<file path="src/rtl/alu_package.sv">
// alu_package: shared ALU types and widths.
// Provides opcode_e, the driver FSM state enum, operand/result widths
// and the packed command record carried through the driver's FIFO.
package alu_package;
    localparam int OPND_W = 4;
    localparam int RES_W  = 5;
    typedef enum logic [1:0] {ADD, SUB, AND, OR} opcode_e;
    typedef enum logic [1:0] {IDLE, ISSUE, WAIT, RESP} alu_drv_state_e;
    typedef struct packed {
        opcode_e                   op;
        logic signed [OPND_W-1:0]  a;
        logic signed [OPND_W-1:0]  b;
    } alu_cmd_t;
endpackage

</file>
<file path="src/rtl/alu_cmd_fifo.sv">
// alu_cmd_fifo: DEPTH-entry command buffer with wrapping pointers and occupancy count.
// Ports: clk, rst (async, active-low), push/din write side, pop/dout read side
// (dout shows the head entry), full/empty status decoded from the count.
module alu_cmd_fifo #(
    parameter int DEPTH = 4,
    parameter int W     = 8
) (
    input  logic         clk,
    input  logic         rst,
    input  logic         push,
    input  logic [W-1:0] din,
    input  logic         pop,
    output logic [W-1:0] dout,
    output logic         full,
    output logic         empty
);
    localparam int AW = $clog2(DEPTH);
    localparam logic [AW:0] FULL_CNT = (AW+1)'(DEPTH);
    logic [W-1:0]  mem [DEPTH];
    logic [AW-1:0] wr_ptr, rd_ptr;
    logic [AW:0]   count;
    logic          wr_en, rd_en;
    assign full  = count == FULL_CNT;
    assign empty = count == '0;
    assign dout  = mem[rd_ptr];
    assign wr_en = push && !full;
    assign rd_en = pop && !empty;
    always_ff @(posedge clk or negedge rst) begin
        if (!rst) begin
            wr_ptr <= '0;
            rd_ptr <= '0;
            count  <= '0;
        end else begin
            if (wr_en) wr_ptr <= wr_ptr + AW'(1);
            if (rd_en) rd_ptr <= rd_ptr + AW'(1);
            count <= count + (AW+1)'(wr_en) - (AW+1)'(rd_en);
        end
    end
    always_ff @(posedge clk) begin
        if (wr_en) mem[wr_ptr] <= din;
    end
endmodule

</file>
<file path="src/rtl/alu_driver.sv">
// alu_driver: buffers ALU requests, issues them one at a time, returns tagged results.
// Ports: clk, rst (async, active-low); cmd_* request stream (cmd_ready = FIFO not full);
// rsp_* response stream (rsp_err = result mismatch flag); alu_en/alu_a/alu_b/alu_op to
// the ALU and alu_c back from it (valid the cycle after alu_en).
// Build option: define ALU_DRV_CHECK_EN to build the result-checking model for rsp_err;
// otherwise rsp_err is tied to 0.
module alu_driver
    import alu_package::*;
#(
    parameter int DEPTH = 4,
    parameter int TAG_W = 2
) (
    input  logic                     clk,
    input  logic                     rst,
    input  logic                     cmd_valid,
    output logic                     cmd_ready,
    input  logic signed [OPND_W-1:0] cmd_a,
    input  logic signed [OPND_W-1:0] cmd_b,
    input  opcode_e                  cmd_op,
    input  logic [TAG_W-1:0]         cmd_tag,
    output logic                     rsp_valid,
    input  logic                     rsp_ready,
    output logic signed [RES_W-1:0]  rsp_c,
    output logic [TAG_W-1:0]         rsp_tag,
    output logic                     rsp_err,
    output logic                     alu_en,
    output logic signed [OPND_W-1:0] alu_a,
    output logic signed [OPND_W-1:0] alu_b,
    output opcode_e                  alu_op,
    input  logic signed [RES_W-1:0]  alu_c
);
    localparam int PW = $bits(alu_cmd_t) + TAG_W;
    alu_drv_state_e   state;
    alu_cmd_t         head_cmd;
    logic [TAG_W-1:0] head_tag, tag_q;
    logic [PW-1:0]    head;
    logic             full, empty, pop;
    assign cmd_ready = !full;
    assign {head_cmd, head_tag} = head;
    // The next command is taken when idle, or straight out of RESP on the handshake
    // so back-to-back operations need no IDLE cycle.
    assign pop = !empty && (state == IDLE || (state == RESP && rsp_ready));
    alu_cmd_fifo #(.DEPTH(DEPTH), .W(PW)) u_fifo (
        .clk   (clk),
        .rst   (rst),
        .push  (cmd_valid),
        .din   ({cmd_op, cmd_a, cmd_b, cmd_tag}),
        .pop   (pop),
        .dout  (head),
        .full  (full),
        .empty (empty)
    );
    always_ff @(posedge clk or negedge rst) begin
        if (!rst) begin
            state     <= IDLE;
            alu_en    <= 1'b0;
            alu_a     <= '0;
            alu_b     <= '0;
            alu_op    <= ADD;
            tag_q     <= '0;
            rsp_valid <= 1'b0;
            rsp_c     <= '0;
            rsp_tag   <= '0;
        end else begin
            if (pop) begin
                alu_a  <= head_cmd.a;
                alu_b  <= head_cmd.b;
                alu_op <= head_cmd.op;
                tag_q  <= head_tag;
            end
            alu_en <= pop;
            case (state)
                IDLE:  state <= pop ? ISSUE : IDLE;
                ISSUE: state <= WAIT;
                WAIT: begin
                    state     <= RESP;
                    rsp_valid <= 1'b1;
                    rsp_c     <= alu_c;
                    rsp_tag   <= tag_q;
                end
                RESP: if (rsp_ready) begin
                    rsp_valid <= 1'b0;
                    state     <= pop ? ISSUE : IDLE;
                end
                default: state <= IDLE;
            endcase
        end
    end
`ifdef ALU_DRV_CHECK_EN
    logic signed [RES_W-1:0] ea, eb, exp_c;
    assign ea = {alu_a[OPND_W-1], alu_a};
    assign eb = {alu_b[OPND_W-1], alu_b};
    assign exp_c = alu_op == ADD ? ea + eb :
                   alu_op == SUB ? ea - eb :
                   alu_op == AND ? ea & eb :
                   alu_op == OR  ? ea | eb : '0;
    always_ff @(posedge clk or negedge rst) begin
        if (!rst) rsp_err <= 1'b0;
        else if (state == WAIT) rsp_err <= alu_c != exp_c;
    end
`else
    assign rsp_err = 1'b0;
`endif
endmodule

</file>
<file path="config.mk">
export PLATFORM = asap7
export DESIGN_NAME = alu_driver
export DESIGN_NICKNAME = d
export VERILOG_FILES = /design/src/rtl/alu_package.sv /design/src/rtl/alu_cmd_fifo.sv /design/src/rtl/alu_driver.sv
export SDC_FILE = /design/constraint.sdc
export NUM_CORES = 1
export LEC_CHECK = 0
export ABC_AREA = 1
export BUFFER_PORTS_ARGS = -buffer_cell BUFx2_ASAP7_75t_R
export CAP_MARGIN = 20
export CORE_MARGIN = 1
export CORE_UTILIZATION = 57
export CORNER = BC
export CTS_CLUSTER_DIAMETER = 10
export DETAILED_ROUTE_END_ITERATION = 8
export PLACE_DENSITY = 0.79
export RECOVER_POWER = 100
export SLEW_MARGIN = 10
export SYNTH_ARGS = -nofsm -noshare
export SYNTH_HDL_FRONTEND = slang
export SYNTH_SLANG_ARGS = --single-unit
</file>
<file path="constraint.sdc">
# times in ps, capacitances in fF
create_clock -name clk -period 550 [get_ports clk]
set_clock_uncertainty 10 [all_clocks]
set_input_delay 110 -clock clk [delete_from_list [all_inputs] [get_ports clk]]
set_output_delay 110 -clock clk [all_outputs]
set_load 2 [all_outputs]
</file>
==> results of run 1 <==
[layout make-up]
cell class,count,area (sq um)
Multi-Input combinational cell,239,25.9
Inverter,91,4.01
Fill cell,553,37.2
Timing Repair Buffer,41,2.99
Tap cell,74,2.16
Sequential cell,78,25.4
Clock buffer,11,1.01
Clock inverter,5,0.379
Tie cell,31,1.36
[worst paths after layout]
| check | startpoint | end | slack [ps] |
|---|---|---|---|
| setup reg to reg | u_fifo.rd_ptr[1] | alu_op[1] | 223 |
| max in group asynchronous | rst | alu_b[2] | 441 |
| setup / recovery | u_fifo.rd_ptr[1] | alu_op[1] | 223 |
| hold / removal | alu_b[3] | alu_b[3] | 29 |
| hold reg to reg | alu_b[3] | alu_b[3] | 29 |
| min in group asynchronous | rst | u_fifo.wr_ptr[1] | 61 |
[routing by layer]
layer	vias up	GRT usage [%]
M1	1441	-
M2	2009	20.2
M3	164	15.8
M4	28	1.78
M5	0	3.10
M6	0	0
M7	-	0
[layout by cell type (no fill, tap or decap), drive strengths merged]
master	Yosys	layout
FA	1	1
INV	91	96
AOI21	3	3
TIEHI	1	30
NOR2	34	34
XOR2	6	6
NAND2	24	24
TIELO	1	1
AO21	14	14
DFFASRHQN	30	30
NAND3	2	2
BUF	24	52
OA21	40	40
OAI21	115	115
DFFHQN	48	48
[cells by family after synthesis]
logic type / count (synthesis) / synth area share (%)
DFF: 78 / 43.7
adders and majority gates: 1 / 0.351
xor gates and xnor gates: 6 / 1.68
and+or+nand+nor: 60 / 10.5
AOI/OAI and AO/OA: 172 / 32.8
buffers and inverters: 115 / 10.8
other: 2 / 0.151
[report_power, final]
part           internal [mW]  switching, mW
registers              0.388         0.0819
logic                  0.254          0.365
clock network         0.0438         0.0769
[stage by stage]
step | cells | hold WS, ps | worst slack (ps) | util (%) | cell area (sq um)
global placement | 554 | 28.2 | 263 | 62.1 | 62.3
finish | 570 | 29.1 | 223 | 62.9 | 63.1
detailed placement | 554 | 28.8 | 261 | 62.1 | 62.3
global route | 570 | 30.4 | 212 | 62.9 | 63.1
CTS | 570 | 29.3 | 262 | 63.5 | 63.7
floorplan | 463 | 26.9 | 288 | - | 59.4
[state kept, by name, indices dropped and copies added (netlist names)]
signal / flops
alu_en: 1
u_fifo.mem: 48
rsp_tag: 2
u_fifo.count: 3
rsp_valid: 1
u_fifo.wr_ptr: 2
state: 2
rsp_c: 5
alu_op: 2
u_fifo.rd_ptr: 2
alu_b: 4
tag_q: 2
alu_a: 4
==> key figures, run 1 <==
GRT
  – Total Routing Usage GR: 8.30%
  – First-pass GRT wire length: 1590 um
  – Number of global-route vias before repair: 3,349
  – Global route overflow: 0
  – Largest net degree at the start of global routing: 41

Critical path
  – Critical path cell sequence: INVx1, OA21x2, OA21x2, OAI21x1, NAND2x1
  – CP Max Fanout: 26
  – CP Depth: 5
  – Slowest cell on crit path: INVx1_ASAP7_75t_R
  – Total buffers and inverters traversed by the critical path: 1
  – Delay-heaviest family, CP: buffers and inverters
  – Required time at the worst-slack endpoint: 575 ps
  – Critical Path Most Common Cell: OA21x2_ASAP7_75t_R
  – Logic depth of the worst register-to-register path: 5
  – Endpoint class of the critical path: flip-flop
  – Kind of start point of the critical path: flip-flop
  – CP arrival: 352 ps
  – CP peak stage delay: 112 ps
  – Crit path kind: flip-flop to flip-flop

Drt
  – First-pass detailed-route iteration total: 2
  – Vias per cell: 6.39
  – Routed via count: 3,642
  – Routed M3 length: 448 um
  – Avg WL per Cell: 1.66 um
  – Violation count after the first detailed-routing iteration: 25
  – M4 layer wire length in the routed design: 77 um
  – Remaining number of nets flagged by the antenna check after routing: 0
  – Top metal layer carrying routed signals: M5
  – Detailed Route WL: 946 um
  – Drc violations: 0
  – Wl on M2: 392 um

Floorplan
  – Std-Cell Core Area: 100 sq um
  – Vertical die dimension: 12.1 um
  – Total number of placement rows: 37
  – Horizontal die dimension: 12.1 um
  – Initial standard-cell utilization of the core: 57.9%
  – Die Outline Area: 146 sq um
  – Ports placed on the boundary: 42

Synthesis
  – Most frequently used cell type in the post-synthesis netlist: OAI21x1_ASAP7_75t_R
  – Syn_area_per_cell: 0.134 sq um
  – Most used flip-flop cell after synthesis: DFFHQNx1_ASAP7_75t_R
  – Synth top area share: 24.1%
  – Synth area leaders: DFFHQNx1_ASAP7_75t_R (24%), OAI21x1_ASAP7_75t_R (23%), DFFASRHQNx1_ASAP7_75t_R (20%)
  – Asr flop ratio synth: 38.5%
  – Flop and latch count out of synthesis: 78
  – Number of synthesis warnings: 1
  – Number of instances in the synthesized netlist: 434
  – Most area-hungry cell type in the Yosys netlist: DFFHQNx1_ASAP7_75t_R
  – Count of unique library cells instantiated by Yosys: 22
  – Share of the yosys chip area belonging to registers: 43.7%
  – Commonest cells post-synth: OAI21x1_ASAP7_75t_R (115), INVx1_ASAP7_75t_R (86), DFFHQNx1_ASAP7_75t_R (48), OA21x2_ASAP7_75t_R (40), DFFASRHQNx1_ASAP7_75t_R (30)
  – Cell Area, Synth: 58.1 sq um

Clocking
  – Clock root buffer: BUFx2_ASAP7_75t_R
  – Total number of H-tree levels: 3
  – Number of instances resized during post-cts repair: 0
  – CTS buffer count: 9
  – Maximum root-to-sink buffer count: 2
  – TritonCTS clock tree: built
  – Clock Sink Count: 78
  – Clock Latency Late Sink: 49 ps
  – CTS Hold Buffers Added: 0
  – CTS clock-pin slew for the worst setup and hold paths: 29 ps
  – Number of setup buffers added after CTS: 0

Job
  – Max Cap Violations: 0

Power and ir drop
  – Peak ir drop on the vdd network: 6620 uV
  – LEAKAGE: 29.8 nW
  – Overall power of the completed layout: 1.21 mW
  – Total power divided by cell area: 19,200 nW/um^2

Cells and area
  – Fraction of final layout cells sized beyond drive strength 1: 21.8%
  – Number of antenna cells inserted: 0
  – Final-stage net count: 513
  – Area overhead of the layout relative to synthesis: 8.68%

Placement
  – Total half-perimeter wirelength after legalization and detailed placement: 682 um
  – RD Place Congestion: 0.538
  – Number of I/O port buffers: 40

Timing
  – Post-layout minimum cycle time: 327 ps
  – Fmax achieved: 3.06 GHz
  – Part of the cycle the worst path needs: 59.5%
  – Worst slew pin tran: 200 ps
  – Final hold violations: 0
  – RSZ-0062 raised after global routing: no
  – Number of slew-limit violations in the final report: 0
  – Post-Route Setup TNS: 0 ps
  – Max_slew headroom: 37.4%
  – Final count of negative-setup-slack endpoints: 0

Outcome
  – Run status: completed

Min path
  – Hold-critical path depth: 1
  – Worst min-delay path class: flip-flop to flip-flop
(Power assumes the default switching activity.)
==> inputs of run 2 (changes only) <==
ABC_AREA = 0   (was 1)
clock period = 330 ps   (was 550 ps; I/O delays follow)
==> key figures, run 2 <==
Outcome
  – Run status: completed

Cells and area
  – Commonest cells after routing, fill and taps aside: INVx1_ASAP7_75t_R (56), BUFx2_ASAP7_75t_R (52), AO21x1_ASAP7_75t_R (51)
  – Final-stage net count: 464 (-9.6%)
  – Fraction of final layout cells sized beyond drive strength 1: 33.1% (+11 points)
  – Area overhead of the layout relative to synthesis: 10.8%
  – Number of antenna cells inserted: 0 (unchanged)
  – Final cell count without fillers: 517 (-9.3%)
  – Most common cell after layout, fill and taps aside: INVx1_ASAP7_75t_R
  – Registers with the most flip-flops: u_fifo.mem: 48 flops, rsp_c: 5 flops
  – Number of flip-flops in the largest register: 48 (unchanged)
  – Register bank with the most flops: u_fifo.mem
  – Area of the multi-input gates: 21.4 sq um (-17%)
  – Area used by sequential logic in the layout: 25.4 sq um (unchanged)
  – Utilization after layout: 64.1% (+1.1 points)
  – Layout fillers: 499 (-9.8%)

Critical path
  – CP Max Fanout: 10 (-62%)
  – Worst reg2reg setup slack: 71 ps (-151 ps)
  – Crit path kind: flip-flop to flip-flop
  – Critical path cell sequence: INVx2, AND3x1, OR2x2, XNOR2x2, AND2x2, FAx1, XNOR2x2, XNOR2x2
  – Critical Path Most Common Cell: XNOR2x2_ASAP7_75t_R
  – Kind of start point of the critical path: flip-flop
  – Slowest cell on crit path: DFFASRHQNx1_ASAP7_75t_R
  – CP peak stage delay: 69 ps (-43 ps)
  – Required time at the worst-slack endpoint: 355 ps (-220 ps)
  – Endpoint class of the critical path: flip-flop
  – CP arrival: 283 ps (-68 ps)

Placement
  – Total half-perimeter wirelength after legalization and detailed placement: 558 um (-18%)
  – RD Place Congestion: 0.527 (-2.0%)
  – Number of cells in the design after placement: 501 (-9.6%)
  – Number of I/O port buffers: 40 (unchanged)
  – Worst slack after detailed placement: 73.0 ps (-188 ps)

Timing
  – Hold slack final: 20.5 ps (-8.54 ps)
  – Fmax achieved: 3.87 GHz (+27%)
  – Number of slew-limit violations in the final report: 0 (unchanged)
  – Part of the cycle the worst path needs: 78.4% (+19 points)
  – RSZ-0062 raised after global routing: no
  – Max_slew headroom: 66.2% (+29 points)
  – Worst slew pin tran: 108 ps (-92.1 ps)
  – Final count of negative-setup-slack endpoints: 0 (unchanged)
  – Post-Route Setup TNS: 0 ps (unchanged)
  – Worst Slack Setup Final: 71.4 ps (-151 ps)
  – Final hold violations: 0 (unchanged)
  – Post-layout minimum cycle time: 259 ps (-68.7 ps)

Floorplan
  – Initial standard-cell utilization of the core: 57.8% (-0.063 points)
  – Ports placed on the boundary: 42 (unchanged)
  – Die Outline Area: 133 sq um (-8.9%)
  – Std-Cell Core Area: 89.8 sq um (-10%)
  – Vertical die dimension: 11.5 um (-4.5%)
  – Total number of placement rows: 35 (-5.4%)
  – Horizontal die dimension: 11.5 um (-4.5%)

Synthesis
  – Most frequently used cell type in the post-synthesis netlist: INVx1_ASAP7_75t_R
  – Asr flop ratio synth: 38.5% (unchanged)
  – Most used flip-flop cell after synthesis: DFFHQNx1_ASAP7_75t_R
  – Most area-hungry cell type in the Yosys netlist: DFFHQNx1_ASAP7_75t_R
  – Cell Area, Synth: 51.9 sq um (-11%)
  – Number of synthesis warnings: 1 (unchanged)
  – Commonest cells post-synth: INVx1_ASAP7_75t_R (55), AO21x1_ASAP7_75t_R (51), DFFHQNx1_ASAP7_75t_R (48)
  – Syn_area_per_cell: 0.136 sq um (+1.8%)
  – Flop and latch count out of synthesis: 78 (unchanged)
  – Synth top area share: 26.9% (+2.9 points)
  – Count of unique library cells instantiated by Yosys: 32 (+45%)
  – Synth area leaders: DFFHQNx1_ASAP7_75t_R (27%), DFFASRHQNx1_ASAP7_75t_R (22%), AO21x1_ASAP7_75t_R (8.6%)
  – Share of the yosys chip area belonging to registers: 48.8% (+5.2 points)
  – Number of instances in the synthesized netlist: 381 (-12%)

GRT
  – Global route overflow: 0 (unchanged)
  – Total Routing Usage GR: 7.89% (-0.41 points)
  – Number of global-route vias before repair: 3,055 (-8.8%)
  – First-pass GRT wire length: 1390 um (-13%)
  – Largest net degree at the start of global routing: 35 (-15%)

Clocking
  – Clock Latency Late Sink: 47 ps (-2 ps)
  – CTS buffer count: 9 (unchanged)
  – Number of setup buffers added after CTS: 0 (unchanged)
  – Number of instances resized during post-cts repair: 0 (unchanged)
  – Total number of H-tree levels: 3 (unchanged)
  – TritonCTS clock tree: built
  – Clock Sink Count: 78 (unchanged)
  – CTS Hold Buffers Added: 0 (unchanged)
  – CTS clock-pin slew for the worst setup and hold paths: 28 ps (about the same)
  – Clock root buffer: BUFx2_ASAP7_75t_R
  – Maximum root-to-sink buffer count: 2 (unchanged)

Drt
  – Routed via count: 3,237 (-11%)
  – Detailed Route WL: 838 um (-11%)
  – First-pass detailed-route iteration total: 3 (+1)
  – Remaining number of nets flagged by the antenna check after routing: 0 (unchanged)
  – Violation count after the first detailed-routing iteration: 84 (+240%)
  – Avg WL per Cell: 1.62 um (-2.3%)
  – Drc violations: 0 (unchanged)
  – Vias per cell: 6.26 (-2.0%)

Power and ir drop
  – LEAKAGE: 30.2 nW (+1.4%)
  – Peak ir drop on the vdd network: 7920 uV (+20%)
  – Total power divided by cell area: 34,300 nW/um^2 (+79%)

Job
  – Max Cap Violations: 0 (unchanged)

Min path
  – Worst min-delay path class: input port to async pin
[run 2: power breakdown]
part           internal [mW]  switching (mW)  leakage, nW
Clock                 0.0987           0.122         1.15
Sequential             0.677           0.142         10.9
Combinational          0.514           0.421         18.1
Total                   1.29           0.685         30.2
[run 2: critical path, delay by kind of cell (launching register included)]
family	cells	cell delay (ps)
xor gates and xnor gates	3	77
adders and majority gates	1	19
buffers and inverters	1	12
DFF	1	69
and+or+nand+nor	3	59
[run 2: cells by family after synthesis]
logic type / count (synthesis) / synth area share [%]
flops: 78 / 48.8
simple gates: 95 / 16.4
buf+inv: 80 / 9.49
compound gates: 118 / 22.5
fa+ha+maj: 1 / 0.393
other cells: 2 / 0.168
xor+xnor: 7 / 2.16
[run 2: routing by layer]
layer	wire, um	up-vias	global-route usage, %
M3	423	151	16.5
M2	322	1747	17.1
M1	-	1310	-
M4	66	29	2.02
M7	0	-	0
M6	0	0	0
M5	26	0	2.83
[run 2: metrics by stage]
step	power, mW	cell area (sq um)
6_report	1.97	57.5
3_3_place_gp	1.76	56.2
3_5_place_dp	1.78	56.2
2_1_floorplan	1.69	53.2
4_1_cts	1.99	57.7
5_1_grt	2.04	57.5
[run 2: path summary, 6_finish.rpt]
path,start,to,depth (start not counted)
max,state[0],u_fifo.count[2],8
min,rst,u_fifo.wr_ptr[0],1
max reg2reg,state[0],u_fifo.count[2],8
min reg2reg,rsp_tag[1],rsp_tag[1],1
max in group asynchronous,rst,alu_b[3],1
min in group clk,alu_c[3],rsp_c[3],2
[run 2: layout make-up]
cell class	count	share of cell area [%]
Clock buffer	14	2.46
Multi-Input combinational cell	221	37.3
Tie cell	31	2.36
Inverter	58	4.46
Tap cell	70	3.55
Clock inverter	2	0.253
Timing Repair Buffer	43	5.57
Sequential cell	78	44.1
